==> src/rtl/pc_unit_if.sv <==
// Fetch-PC control/status bundle between branch/control logic and pc_unit.
// Exception signals exist only when PC_EXC_EN is defined.
interface pc_unit_if #(
  parameter int unsigned WIDTH     = 32,
  parameter int unsigned RAS_DEPTH = 4
);
  localparam int unsigned CNT_W = $clog2(RAS_DEPTH) + 1;

  logic             stall;
  logic             branch_taken;
  logic [WIDTH-1:0] branch_target;
  logic             jump;
  logic             call;
  logic [WIDTH-1:0] jump_target;
  logic             ret;
  logic [WIDTH-1:0] ret_fallback;
  logic [WIDTH-1:0] pc;
  logic [WIDTH-1:0] pc_plus_inc;
  logic             redirect;
  logic [CNT_W-1:0] ras_count;
  logic             ras_empty;
`ifdef PC_EXC_EN
  logic             exc_req;
  logic [WIDTH-1:0] exc_vector;
  logic [WIDTH-1:0] epc;
`endif

  modport master (
    output stall, branch_taken, branch_target, jump, call, jump_target,
           ret, ret_fallback,
`ifdef PC_EXC_EN
    output exc_req, exc_vector,
    input  epc,
`endif
    input  pc, pc_plus_inc, redirect, ras_count, ras_empty
  );

  modport slave (
    input  stall, branch_taken, branch_target, jump, call, jump_target,
           ret, ret_fallback,
`ifdef PC_EXC_EN
    input  exc_req, exc_vector,
    output epc,
`endif
    output pc, pc_plus_inc, redirect, ras_count, ras_empty
  );
endinterface

==> src/rtl/pc_unit.sv <==
// Fetch-stage program counter with branch/jump/call/return selection and a
// circular return-address stack. Define PC_EXC_EN to add exception redirect.
module pc_unit #(
  parameter int unsigned      WIDTH        = 32,
  parameter logic [WIDTH-1:0] RESET_VECTOR = '0,
  parameter int unsigned      INC          = 4,
  parameter int unsigned      ALIGN_BITS   = 2,
  parameter int unsigned      RAS_DEPTH    = 4
) (
  input logic       clk,
  input logic       rst,
  pc_unit_if.slave  bus
);
  localparam int unsigned PTR_W = $clog2(RAS_DEPTH);
  localparam int unsigned CNT_W = PTR_W + 1;

  function automatic logic [WIDTH-1:0] align_tgt(input logic [WIDTH-1:0] a);
    logic [WIDTH-1:0] m;
    m = '1;
    m = m << ALIGN_BITS;
    return a & m;
  endfunction

  logic [WIDTH-1:0] pc_p0;
  logic             redirect_p0;
  logic [PTR_W-1:0] tp_p0;
  logic [CNT_W-1:0] cnt_p0;
  logic [WIDTH-1:0] ras_mem [RAS_DEPTH];
`ifdef PC_EXC_EN
  logic [WIDTH-1:0] epc_p0;
`endif

  logic [WIDTH-1:0] pc_inc;
  logic [WIDTH-1:0] pc_nxt;
  logic             redir_nxt;
  logic             do_push;
  logic             do_pop;
  logic             do_exc;
  logic [PTR_W-1:0] tp_m1;

  assign pc_inc = pc_p0 + WIDTH'(INC);
  assign tp_m1  = tp_p0 - PTR_W'(1);

  // Next-PC select: exception > stall > branch > ret > jump/call > sequential
  always_comb begin
    pc_nxt    = pc_inc;
    redir_nxt = 1'b0;
    do_push   = 1'b0;
    do_pop    = 1'b0;
    do_exc    = 1'b0;
`ifdef PC_EXC_EN
    if (bus.exc_req) begin
      pc_nxt    = align_tgt(bus.exc_vector);
      redir_nxt = 1'b1;
      do_exc    = 1'b1;
    end else
`endif
    if (bus.stall) begin
      pc_nxt    = pc_p0;
      redir_nxt = redirect_p0;
    end else if (bus.branch_taken) begin
      pc_nxt    = align_tgt(bus.branch_target);
      redir_nxt = 1'b1;
    end else if (bus.ret) begin
      redir_nxt = 1'b1;
      if (cnt_p0 != '0) begin
        pc_nxt = align_tgt(ras_mem[tp_m1]);
        do_pop = 1'b1;
      end else begin
        pc_nxt = align_tgt(bus.ret_fallback);
      end
    end else if (bus.jump) begin
      pc_nxt    = align_tgt(bus.jump_target);
      redir_nxt = 1'b1;
      do_push   = bus.call;
    end
  end

  always_ff @(posedge clk) begin
    if (rst) begin
      pc_p0       <= RESET_VECTOR;
      redirect_p0 <= 1'b0;
      tp_p0       <= '0;
      cnt_p0      <= '0;
    end else begin
      pc_p0       <= pc_nxt;
      redirect_p0 <= redir_nxt;
      if (do_push) begin
        tp_p0 <= tp_p0 + PTR_W'(1);
        if (cnt_p0 != CNT_W'(RAS_DEPTH))
          cnt_p0 <= cnt_p0 + CNT_W'(1);
      end else if (do_pop) begin
        tp_p0  <= tp_m1;
        cnt_p0 <= cnt_p0 - CNT_W'(1);
      end
    end
  end

  // Stack contents are plain storage; overflow overwrites the oldest slot
  always_ff @(posedge clk) begin
    if (!rst && do_push)
      ras_mem[tp_p0] <= pc_inc;
  end

`ifdef PC_EXC_EN
  always_ff @(posedge clk) begin
    if (rst)
      epc_p0 <= '0;
    else if (do_exc)
      epc_p0 <= pc_p0;
  end
  assign bus.epc = epc_p0;
`else
  logic unused_exc;
  assign unused_exc = do_exc;
`endif

  assign bus.pc          = pc_p0;
  assign bus.pc_plus_inc = pc_inc;
  assign bus.redirect    = redirect_p0;
  assign bus.ras_count   = cnt_p0;
  assign bus.ras_empty   = (cnt_p0 == '0);
endmodule

==> src/flat_wrapper.sv <==
// flat-port wrapper written by rule: the top's interface ports become plain ports
module pc_unit_flat 
#(
  parameter int unsigned      WIDTH        = 32,
  parameter logic [WIDTH-1:0] RESET_VECTOR = '0,
  parameter int unsigned      INC          = 4,
  parameter int unsigned      ALIGN_BITS   = 2,
  parameter int unsigned      RAS_DEPTH    = 4
)
  (clk, rst, bus_stall, bus_branch_taken, bus_branch_target, bus_jump, bus_call, bus_jump_target, bus_ret, bus_ret_fallback, bus_pc, bus_pc_plus_inc, bus_redirect, bus_ras_count, bus_ras_empty);
  pc_unit_if #(.WIDTH(WIDTH), .RAS_DEPTH(RAS_DEPTH)) bus_i ();
  input logic clk;
  input logic rst;
  input wire logic [$bits(bus_i.stall)-1:0] bus_stall;
  input wire logic [$bits(bus_i.branch_taken)-1:0] bus_branch_taken;
  input wire logic [$bits(bus_i.branch_target)-1:0] bus_branch_target;
  input wire logic [$bits(bus_i.jump)-1:0] bus_jump;
  input wire logic [$bits(bus_i.call)-1:0] bus_call;
  input wire logic [$bits(bus_i.jump_target)-1:0] bus_jump_target;
  input wire logic [$bits(bus_i.ret)-1:0] bus_ret;
  input wire logic [$bits(bus_i.ret_fallback)-1:0] bus_ret_fallback;
  output wire logic [$bits(bus_i.pc)-1:0] bus_pc;
  output wire logic [$bits(bus_i.pc_plus_inc)-1:0] bus_pc_plus_inc;
  output wire logic [$bits(bus_i.redirect)-1:0] bus_redirect;
  output wire logic [$bits(bus_i.ras_count)-1:0] bus_ras_count;
  output wire logic [$bits(bus_i.ras_empty)-1:0] bus_ras_empty;
  assign bus_i.stall = bus_stall;
  assign bus_i.branch_taken = bus_branch_taken;
  assign bus_i.branch_target = bus_branch_target;
  assign bus_i.jump = bus_jump;
  assign bus_i.call = bus_call;
  assign bus_i.jump_target = bus_jump_target;
  assign bus_i.ret = bus_ret;
  assign bus_i.ret_fallback = bus_ret_fallback;
  assign bus_pc = bus_i.pc;
  assign bus_pc_plus_inc = bus_i.pc_plus_inc;
  assign bus_redirect = bus_i.redirect;
  assign bus_ras_count = bus_i.ras_count;
  assign bus_ras_empty = bus_i.ras_empty;
  pc_unit #(.WIDTH(WIDTH), .RESET_VECTOR(RESET_VECTOR), .INC(INC), .ALIGN_BITS(ALIGN_BITS), .RAS_DEPTH(RAS_DEPTH)) u_core (.clk(clk), .rst(rst), .bus(bus_i));
endmodule
==> config.mk <==
export PLATFORM = ihp-sg13g2
export DESIGN_NAME = pc_unit_flat
export DESIGN_NICKNAME = d
export VERILOG_FILES = /design/src/rtl/pc_unit_if.sv /design/src/rtl/pc_unit.sv /design/src/flat_wrapper.sv
export SDC_FILE = /design/constraint.sdc
export NUM_CORES = 1
export LEC_CHECK = 0
export BUFFER_PORTS_ARGS = -buffer_cell sg13g2_buf_4
export CORE_MARGIN = 20
export CORE_UTILIZATION = 50
export CTS_CLUSTER_DIAMETER = 150
export DETAILED_ROUTE_END_ITERATION = 12
export PLACE_DENSITY = 0.77
export SLEW_MARGIN = 20
export SYNTH_ARGS = -nofsm -noshare
export SYNTH_HDL_FRONTEND = slang
export SYNTH_SLANG_ARGS = --single-unit
==> constraint.sdc <==
create_clock -name clk -period 3.4 [get_ports clk]
set_clock_uncertainty 0.2 [all_clocks]
set_input_delay 0.17 -clock clk [delete_from_list [all_inputs] [get_ports clk]]
set_output_delay 0.17 -clock clk [all_outputs]
set_load 0.05 [all_outputs]
==> out/results.tsv, run 1 <==
metric	value	unit
final_common_cell	buf_4	
worstReg2RegStart	u_core.tp_p0[1]	
drv_fanout	1	
grt-ovfl-total	0	
r2r_slack	210	ps
ios	172	
viasPerCell	6.082	
drt-metal2-wl	21.29	mm
synthDistinctLibCells	39	
cp_data_arrival_time	3240	ps
grt_pass1_wl	63.14	mm
drt-pass1-iter-count	5	
clkSlewWorstSetupHoldPaths	30	ps
drt_iter0_drc	651	
crit_required	3450	ps
synth_top_area_frac	0.4743	
cp-end-kind	register	
clock.fmax	0.3137	GHz
nets	1521	
clkLatencyLatePin	370	ps
rows	46	
min_from	bus_branch_target[19]	
place.gp.congestion	0.5647	
hold_viol_final	0	
dr_wl_metal4	2.565	mm
via_count	8636	
antennaDiodeCount	0	
cts_setup_buffers	0	
worst_pin_slew	554.1	ps
grt_start_max_net_pins	17	
metal3_wirelength	18.09	mm
htreeDepth	5	
totalWireLength	42.17	mm
ys_ff_latch	156	
drv_cap	0	
clock_path_buffers	3	
leakagePower	749.8	nW
track_usage	0.1154	
violations	fanout limit	
period_share	0.9376	
synth_area_leaders	dfrbpq_1 47%, a21oi_1 7.5%, mux4_1 7.1%	
syn_area_per_cell	16.49	µm²
hold_end	u_core.bus.pc[19]	
final_util	0.7092	
cts_tree	done	
path_max_fanout	8	
clock-root-buffer	buf_8	
drv_slew	0	
worstReg2RegEnd	u_core.bus.pc[29]	
power_density	242.6	nW/µm²
drc	0	
antenna_found_initial	0	
yosysSeqAreaShare	0.4743	
rsz0062_at_grt	no	
drive_gt1_frac	0.1535	
reg2regPathDepth	10	
cp-start-kind	register	
status	finished with violations	
die_x	219.5	µm
timing.setup.tns	0	ps
synth_top_cell_by_area	dfrbpq_1	
netlist_area	16110	µm²
dpl.hpwl	31.56	mm
cts.repair.resized	0	
core	31130	µm²
report.final.setup_viol	0	
synth_cells	977	
ir_worst_vdd	3.885	mV
postRouteAntennaNets	0	
whs_path_depth	6	
yosysWarnings	1	
taps	0	
die_h	219.5	µm
fin_crit	3188	ps
cts_made_buffers	49	
drt-wirelength-per-cell	29.70	µm
worstSetupPathType	register to register	
synthToLayoutAreaGrowth	37.02	%
start_util	0.5176	
layout_common_cells	161 x buf_4, 156 x dfrbpq_1, 156 x tiehi	
grt_pass1_vias	8627	
portBuffers	161	
total_power	5.357	mW
cts_sinks	156	
dieArea	48190	µm²
worstHoldPathType	input pin to register	
slew_headroom	0.7790	
## cells by family after synthesis
| kind of cell | synth area share |
|---|---|
| AND/OR/NAND/NOR | 0.1712 |
| AO/OA/AOI/OAI | 0.1549 |
| buffers and inverters | 0.08040 |
| flip-flops | 0.4743 |
| multiplexers | 0.09583 |
| XOR/XNOR | 0.02252 |
| other | 0.0009008 |
## metrics by stage
step / cells / hold slack (ps) / instance area [µm²] / setup WS (ps)
finish: 1420 / 21.05 / 22080 / 212.0
global route: 1420 / 15.81 / 22080 / 116.7
CTS: 1420 / 2.628 / 22080 / 267.4
global placement: 1291 / 72.87 / 19310 / 1122
floorplan: 1135 / 62.25 / 17260 / 1546
detailed placement: 1291 / 76.90 / 19310 / 1135
## state kept, by name, indices dropped and copies added, names as in the netlist
name and cells:
u_core.bus.pc 30, u_core.ras_mem 120, u_core.bus.ras_count 3, u_core.bus.redirect 1, u_core.tp_p0 2
## report_power, final
| part | switching (mW) | internal (mW) |
|---|---|---|
| Combinational | 0.327 | 0.260 |
| Clock | 0.632 | 1.40 |
| Sequential | 0.0672 | 2.67 |
## cell usage after synthesis, drive strengths merged
master and instances:
a21o 9, a21oi 133, a221oi 21, a22oi 15, and2 7, and3 5
and4 4, buf 94, dfrbpq 156, inv 67, mux2 22, mux4 30
nand2 80, nand2b 13, nand3 27, nand3b 3, nand4 13, nor2 115
nor2b 9, nor3 13, nor4 13, o21ai 78, or2 15, or3 6
or4 2, tiehi 1, tielo 1, xnor2 14, xor2 11
## critical path, cell delays in order, from the launching register on
cell	delay (ps)
dfrbpq_1	350
buf_1	340
buf_1	350
mux4_1	350
nand2_1	60
a22oi_1	70
dlygate4sd3_1	400
a22oi_1	80
dlygate4sd3_1	400
o21ai_1	50
dlygate4sd3_1	410
## routing by layer
metal   GRT usage  vias to the layer above  share of wire
Metal4   0.002839                       20          0.061
Metal1          -                     4259              -
Metal5          0                        -         0.0054
Metal2     0.2942                     3960           0.50
Metal3     0.1778                      397           0.43
## repair_timing
item,CTS,global route
hold buffers,76,0
setup endpoints to repair,0,0
endpoints found under the hold margin,37,0
## area by class of cell
| class | instances | area, µm² |
|---|---|---|
| clock inverters | 4 | 21.77 |
| flip-flops and latches | 156 | 7642 |
| repair buffers | 326 | 4224 |
| fillers | 1359 | 9052 |
| multi-input cells | 658 | 7161 |
| tie cells | 160 | 1161 |
| inverters | 67 | 364.7 |
| clock buffers | 49 | 1504 |
## worst max-delay path by stage
stage	from	depth (start not counted)	to
after floorplan	u_core.bus.pc[3]	8	bus_pc_plus_inc[29]
after global placement	bus_jump	8	u_core.ras_mem[1][29]
after detailed placement	bus_jump	8	u_core.ras_mem[1][29]
after CTS	u_core.tp_p0[1]	10	u_core.bus.pc[29]
after global routing	u_core.tp_p0[1]	10	u_core.bus.pc[29]
final	u_core.tp_p0[1]	10	u_core.bus.pc[29]
No activity file was read; power rests on OpenSTA's default activity.
==> inputs of run 2 (changes only) <==
--- a/config.mk
+++ b/config.mk
@@ -5,6 +5,7 @@
 export SDC_FILE = /design/constraint.sdc
 export NUM_CORES = 1
 export LEC_CHECK = 0
+export ABC_AREA = 1
 export BUFFER_PORTS_ARGS = -buffer_cell sg13g2_buf_4
 export CORE_MARGIN = 20
 export CORE_UTILIZATION = 50
==> constraint.sdc (replaced) <==
create_clock -name clk -period 3.91 [get_ports clk]
set_clock_uncertainty 0.2 [all_clocks]
set_input_delay 0.1955 -clock clk [delete_from_list [all_inputs] [get_ports clk]]
set_output_delay 0.1955 -clock clk [all_outputs]
set_load 0.05 [all_outputs]
==> run 2 against run 1 <==
  * The flow still finishes with violations (fanout limit)
  * Global-route usage increased by 0.14 points
  * Clock-buffer cell count unchanged
  * Largest cell class unchanged
  * Critical path type unchanged
  * Final cell count increased by 3.7%
==> out/results.tsv, run 2 <==
metric	value	unit	change
status	finished with violations		unchanged
violations	fanout limit		unchanged
largest_reg_flops	120		unchanged
core	29560	µm²	was 31130 µm²
synth_area_leaders	dfrbpq_1 50%, a21oi_1 11%, o21ai_1 6.1%		was dfrbpq_1 47%, a21oi_1 7.5%, mux4_1 7.1%
antennaDiodeCount	0		unchanged
nets	1574		was 1521
synthDistinctLibCells	29		was 39
leakagePower	678.3	nW	was 749.8 nW
dpl.hpwl	30.33	mm	was 31.56 mm
portBuffers	161		unchanged
period_share	0.9274		was 0.9376
synth-xor-area-share	0.01147		was 0.02252
worst_pin_slew	446.1	ps	was 554.1 ps
postRouteAntennaNets	0		unchanged
die_h	214.2	µm	was 219.5 µm
ir_worst_vdd	2.857	mV	was 3.885 mV
grt-ovfl-total	0		unchanged
yosysMostFrequentCell	a21oi_1		was dfrbpq_1
fin_crit	3626	ps	was 3188 ps
clock_path_buffers	3		unchanged
dieArea	45900	µm²	was 48190 µm²
cts_sinks	156		unchanged
slew_headroom	0.8221		was 0.7790
finalWorstSetupSlack	283.9	ps	was 212.0 ps
cp_data_arrival_time	3680	ps	was 3240 ps
synth_comb_area_leader	compound AO/OA/AOI/OAI gates		was simple AND/OR/NAND/NOR gates
synth_common_cells	178 x a21oi_1, 156 x dfrbpq_1, 119 x nor2_1		was 156 x dfrbpq_1, 133 x a21oi_1, 113 x nor2_1
track_usage	0.1169		was 0.1154
cp-start-kind	register		unchanged
synth_top_area_frac	0.5034		was 0.4743
hold_viol_final	0		unchanged
cp-startpoint	u_core.bus.pc[3]		was u_core.tp_p0[1]
grt_pass1_vias	8570		was 8627
post-place-ws	906.4	ps	was 1135 ps
rows	45		was 46
ys_ff_latch	156		unchanged
synth-simple-area-share	0.1676		was 0.1712
r2r_slack	280	ps	was 210 ps
drt_iter0_drc	472		was 651
crit_required	3960	ps	was 3450 ps
viasPerCell	5.805		was 6.082
synthFlopType	dfrbpq_1		unchanged
timing.setup.tns	0	ps	unchanged
power_density	219.7	nW/µm²	was 242.6 nW/µm²
drc	0		unchanged
drv_slew	0		unchanged
synth_cells	1020		was 977
taps	0		unchanged
drt-pass1-iter-count	5		unchanged
synthToLayoutAreaGrowth	40.53	%	was 37.02%
reg2regPathDepth	19		was 10
endpoint	u_core.bus.pc[29]		unchanged
totalWireLength	40.10	mm	was 42.17 mm
place.gp.congestion	0.5564		was 0.5647
htreeDepth	5		unchanged
muxShareOfSynthArea	0.03466		was 0.09583
clock-root-buffer	buf_8		unchanged
drive_gt1_frac	0.1521		was 0.1535
clkSlewWorstSetupHoldPaths	30	ps	about the same
via_count	8551		was 8636
grt_start_max_net_pins	17		unchanged
worstReg2RegStart	u_core.bus.pc[3]		was u_core.tp_p0[1]
drv_cap	0		unchanged
worstSetupPathType	register to register		unchanged
worstReg2RegEnd	u_core.bus.pc[29]		unchanged
cts_tree	done		unchanged
syn_area_per_cell	14.88	µm²	was 16.49 µm²
grt_pass1_wl	60.58	mm	was 63.14 mm
drt-wirelength-per-cell	27.22	µm	was 29.70 µm
clkLatencyLatePin	370	ps	about the same
netlist_area	15180	µm²	was 16110 µm²
cts_made_buffers	49		unchanged
total_power	4.687	mW	was 5.357 mW
report.final.setup_viol	0		unchanged
die_x	214.2	µm	was 219.5 µm
final_common_cell	a21oi_1		was buf_4
final_util	0.7218		was 0.7092
drv_fanout	1		unchanged
rsz0062_at_grt	no		unchanged
yosysWarnings	1		unchanged
path_max_fanout	6		was 8
ios	172		unchanged
yosysSeqAreaShare	0.5034		was 0.4743
worstHoldPathType	input pin to register		unchanged
synth_top_cell_by_area	dfrbpq_1		unchanged
clock.fmax	0.2758	GHz	was 0.3137 GHz
layout_common_cells	178 x a21oi_1, 162 x buf_4, 156 x dfrbpq_1, 156 x tiehi, 119 x nor2_1		was 161 x buf_4, 156 x dfrbpq_1, 156 x tiehi
cp-end-kind	register		unchanged
antenna_found_initial	0		unchanged
synth_compound_area_frac	0.2095		was 0.1549
largest-register	u_core.ras_mem		unchanged
start_util	0.5136		was 0.5176
run 2: changes by cell type in the layout (fill, tap and decap cells not counted), sizes merged, moves of 8 or more:
cell         before  now
or2              15    1
o21ai            78  102
nand3            27   19
mux4             30    0
dlygate4sd3      76   60
nand2            80  115
nor4             13    2
inv              71  103
a22oi            15   23
a21oi           133  179
run 2: logic make-up (layout without fill, tap and decap cells):
| kind of cell | count (synthesis) | count (layout) |
|---|---|---|
| AO/OA/AOI/OAI | 331 | 331 |
| XOR/XNOR | 12 | 12 |
| buffers and inverters | 174 | 469 |
| flip-flops | 156 | 156 |
| multiplexers | 29 | 29 |
| other | 2 | 160 |
| AND/OR/NAND/NOR | 316 | 316 |
run 2: area by class of cell:
class | instances | area (µm²)
Clock buffer | 49 | 1504
Clock inverter | 4 | 21.77
Fill cell | 1365 | 8223
Inverter | 99 | 538.9
Multi-Input combinational cell | 688 | 6425
Sequential cell | 156 | 7642
Tie cell | 160 | 1161
Timing Repair Buffer | 317 | 4041
run 2: metal layers:
layer	GRT usage	wire, µm	vias to the layer above
Metal4	0.004859	1727	10
Metal2	0.2923	20650	3927
Metal5	0	103	-
Metal3	0.1827	17610	295
Metal1	-	-	4319
run 2: critical path, cell delays in order, from the launching register on:
cell           delay [ps]
dfrbpq_1              230
nand2_2               110
nor3_2                200
nand4_1               150
buf_1                 160
nor3_2                180
nand4_1               320
nor3_2                180
nand4_1               150
buf_4                 120
nor3_2                130
buf_8                 120
nand2_1                60
nand2b_1               60
nand2_2               110
a21oi_1               100
o21ai_1                70
dlygate4sd3_1         390
a21oi_1                80
dlygate4sd3_1         390
run 2: metrics by stage:
stage,cell area (µm²),std cells,hold WS [ps]
2_1_floorplan,16330,1178,78.02
3_3_place_gp,18780,1357,88.76
3_5_place_dp,18780,1357,93.11
4_1_cts,21290,1470,0.03991
5_1_grt,21330,1473,8.172
6_report,21330,1473,26.23
run 2: power breakdown:
group | total, mW | switching [mW] | internal, mW
clock | 1.77 | 0.550 | 1.22
sequential | 2.38 | 0.0536 | 2.33
combinational | 0.542 | 0.318 | 0.224
run 2: repair_timing:
item / 4_1_cts / 5_1_grt
resized for setup: 0 / 0
endpoints found under the hold margin: 33 / 0
setup buffers: 0 / 3
setup endpoints to repair: 0 / 2
hold buffers: 60 / 0
run 2: worst min-delay path by stage:
stage	cells past startpoint	start	endpoint	slack, ps
final	4	bus_jump	u_core.tp_p0[1]	30
after global routing	6	bus_jump_target[7]	u_core.bus.pc[7]	8
after CTS	6	bus_jump_target[7]	u_core.bus.pc[7]	0.04
after detailed placement	2	u_core.ras_mem[3][13]	u_core.ras_mem[3][13]	90
after global placement	2	u_core.ras_mem[2][28]	u_core.ras_mem[2][28]	90
after floorplan	2	u_core.ras_mem[0][31]	u_core.ras_mem[0][31]	80
==> inputs of run 3 (changes only) <==
--- a/config.mk
+++ b/config.mk
@@ -7,11 +7,14 @@
 export LEC_CHECK = 0
 export ABC_AREA = 1
 export BUFFER_PORTS_ARGS = -buffer_cell sg13g2_buf_4
+export CELL_PAD_IN_SITES_DETAIL_PLACEMENT = 1
+export CELL_PAD_IN_SITES_GLOBAL_PLACEMENT = 2
 export CORE_MARGIN = 20
-export CORE_UTILIZATION = 50
+export CORE_UTILIZATION = 39
 export CTS_CLUSTER_DIAMETER = 150
 export DETAILED_ROUTE_END_ITERATION = 12
-export PLACE_DENSITY = 0.77
+export PLACE_DENSITY = 0.91
+export SETUP_SLACK_MARGIN = 0.4
 export SLEW_MARGIN = 20
 export SYNTH_ARGS = -nofsm -noshare
 export SYNTH_HDL_FRONTEND = slang
==> run 3 against run 2 <==
  * Clock-buffer cell count unchanged
  * Via count decreased by 1.3%
  * Worst hold slack got worse by 9.0 ps
  * Final cell count decreased by 0.14%
  * Critical endpoint is now u_core.bus.pc[25]
  * Global-route usage decreased by 0.93 points
  * Non-clock buffer count decreased by 2
  * Clock power about the same
  * Combinational power increased by 1%
  * Die area increased by 23%
  * Largest cell class unchanged
  * The run still ends with fanout limit unresolved
  * Sequential cell count unchanged
  * Final area decreased by 0.51%
==> out/results.tsv, run 3 (synthesis results as in run 2) <==
metric	value	unit	change
status	finished with violations		unchanged
violations	fanout limit		unchanged
endpoint	u_core.bus.pc[25]		was u_core.bus.pc[29]
drive_gt1_frac	0.1523		was 0.1521
rows	51		was 45
grt_pass1_wl	67.38	mm	was 60.58 mm
path_max_fanout	5		was 6
core	37940	µm²	was 29560 µm²
report.final.setup_viol	0		unchanged
taps	0		unchanged
use_metal4	0.0006233		was 0.004859
via_count	8439		was 8551
dpl.hpwl	35.97	mm	was 30.33 mm
portBuffers	161		unchanged
clock.fmax	0.3041	GHz	was 0.2758 GHz
grt-ovfl-total	0		unchanged
total_power	4.721	mW	was 4.687 mW
drv_fanout	1		unchanged
r2r_slack	620	ps	was 280 ps
ir_worst_vdd	3.695	mV	was 2.857 mV
drt-wirelength-per-cell	31.20	µm	was 27.22 µm
clkSlewWorstSetupHoldPaths	30	ps	about the same
cp_data_arrival_time	3350	ps	was 3680 ps
layout_common_cells	178 x a21oi_1, 162 x buf_4, 156 x dfrbpq_1, 156 x tiehi, 118 x nor2_1		was 178 x a21oi_1, 162 x buf_4, 156 x dfrbpq_1, 156 x tiehi, 119 x nor2_1
cts_sinks	156		unchanged
totalWireLength	45.89	mm	was 40.10 mm
cp-end-kind	register		unchanged
worstHoldPathType	input pin to register		unchanged
start_util	0.4001		was 0.5136
leakagePower	1048	nW	was 678.3 nW
cts_made_buffers	49		unchanged
viasPerCell	5.737		was 5.805
top_usage_layer	Metal2		unchanged
worst_pin_slew	501.4	ps	was 446.1 ps
synthToLayoutAreaGrowth	39.81	%	was 40.53%
drc	0		unchanged
clock-root-buffer	buf_8		unchanged
reg2regPathDepth	19		unchanged
cp-start-kind	register		unchanged
nets	1572		was 1574
die_h	237.3	µm	was 214.2 µm
crit_required	3970	ps	was 3960 ps
rsz0062_at_grt	no		unchanged
grt_pass1_vias	8934		was 8570
cp-startpoint	u_core.bus.pc[3]		unchanged
power_density	222.4	nW/µm²	was 219.7 nW/µm²
cts_tree	done		unchanged
fin_crit	3288	ps	was 3626 ps
hold_slack	17.27	ps	was 26.23 ps
drt_iter0_drc	416		was 472
timing.setup.tns	0	ps	unchanged
hold_viol_final	0		unchanged
die_x	237.3	µm	was 214.2 µm
drt-pass1-iter-count	4		was 5
antennaDiodeCount	0		unchanged
place.gp.congestion	0.5657		was 0.5564
use_metal2	0.2733		was 0.2923
period_share	0.8409		was 0.9274
slew_headroom	0.8000		was 0.8221
ios	172		unchanged
clkLatencyLatePin	370	ps	about the same
largest_reg_flops	120		unchanged
dieArea	56310	µm²	was 45900 µm²
htreeDepth	5		unchanged
track_usage	0.1075		was 0.1169
worstReg2RegEnd	u_core.bus.pc[25]		was u_core.bus.pc[29]
worstReg2RegStart	u_core.bus.pc[3]		unchanged
postRouteAntennaNets	0		unchanged
worstSetupPathType	register to register		unchanged
grt_start_max_net_pins	17		unchanged
drv_cap	0		unchanged
whs_path_depth	5		was 4
largest-register	u_core.ras_mem		unchanged
grt_util_metal3	0.1672		was 0.1827
drv_slew	0		unchanged
antenna_found_initial	0		unchanged
clock_path_buffers	3		unchanged
final_common_cell	a21oi_1		unchanged
-- run 3: cell count changes in the layout (fill, tap and decap cells not counted), sizes merged --
| cell | previous run | this run |
|---|---|---|
| buf | 306 | 313 |
| dlygate4sd3 | 60 | 51 |
-- run 3: cell type report --
| cell class | count | area [µm²] |
|---|---|---|
| clock buffers | 49 | 1504 |
| clock inverters | 4 | 21.77 |
| flip-flops and latches | 156 | 7642 |
| fillers | 2602 | 16710 |
| tie cells | 160 | 1161 |
| inverters | 99 | 538.9 |
| multi-input cells | 688 | 6428 |
| repair buffers | 315 | 3928 |
-- run 3: layer usage --
metal,wire [µm],part of all wire
Metal5,0,0
Metal4,1407,0.031
Metal3,19480,0.42
Metal2,25000,0.54
-- run 3: worst min path at each step --
stage | start | to | slack (ps)
2_1_floorplan | u_core.ras_mem[0][31] | u_core.ras_mem[0][31] | 80
3_3_place_gp | u_core.ras_mem[0][31] | u_core.ras_mem[0][31] | 90
3_5_place_dp | u_core.ras_mem[0][11] | u_core.ras_mem[0][11] | 90
4_1_cts | bus_jump_target[16] | u_core.bus.pc[16] | 5
5_1_grt | bus_jump_target[16] | u_core.bus.pc[16] | 30
6_report | bus_jump_target[16] | u_core.bus.pc[16] | 20
-- run 3: worst max-delay path, cell delays in order (launching register included) --
cell           delay [ps]
dfrbpq_1              240
nand2_2               110
nor3_2                150
nand4_1               170
buf_4                 130
nor3_2                140
nand4_1               150
buf_2                 120
nor3_2                140
nand4_1               110
buf_1                 150
nand2_1                60
nand2_1               170
inv_1                  90
nor2_1                 50
o21ai_1               100
nand2b_1               70
dlygate4sd3_1         390
a21oi_1                70
dlygate4sd3_1         380
-- run 3: report_power, final --
group / switching (mW) / internal [mW]
sequential: 0.0530 / 2.33
combinational: 0.333 / 0.217
clock: 0.575 / 1.22
-- run 3: metrics by stage --
stage / setup slack, ps / instances / util / instance area, µm²
floorplan: 1061 / 1178 / - / 16330
global placement: 1092 / 1360 / 0.4956 / 18800
detailed placement: 967.0 / 1360 / 0.4956 / 18800
CTS: 425.4 / 1464 / 0.5578 / 21160
global route: 374.1 / 1471 / 0.5594 / 21220
finish: 622.1 / 1471 / 0.5594 / 21220
-- run 3: repair_timing --
| action | CTS | global route |
|---|---|---|
| setup endpoints to repair | 0 | 15 |
| hold endpoints to repair | 33 | 0 |
| hold buffers | 51 | 0 |
| resized for setup | 0 | 1 |
| setup buffers | 0 | 7 |
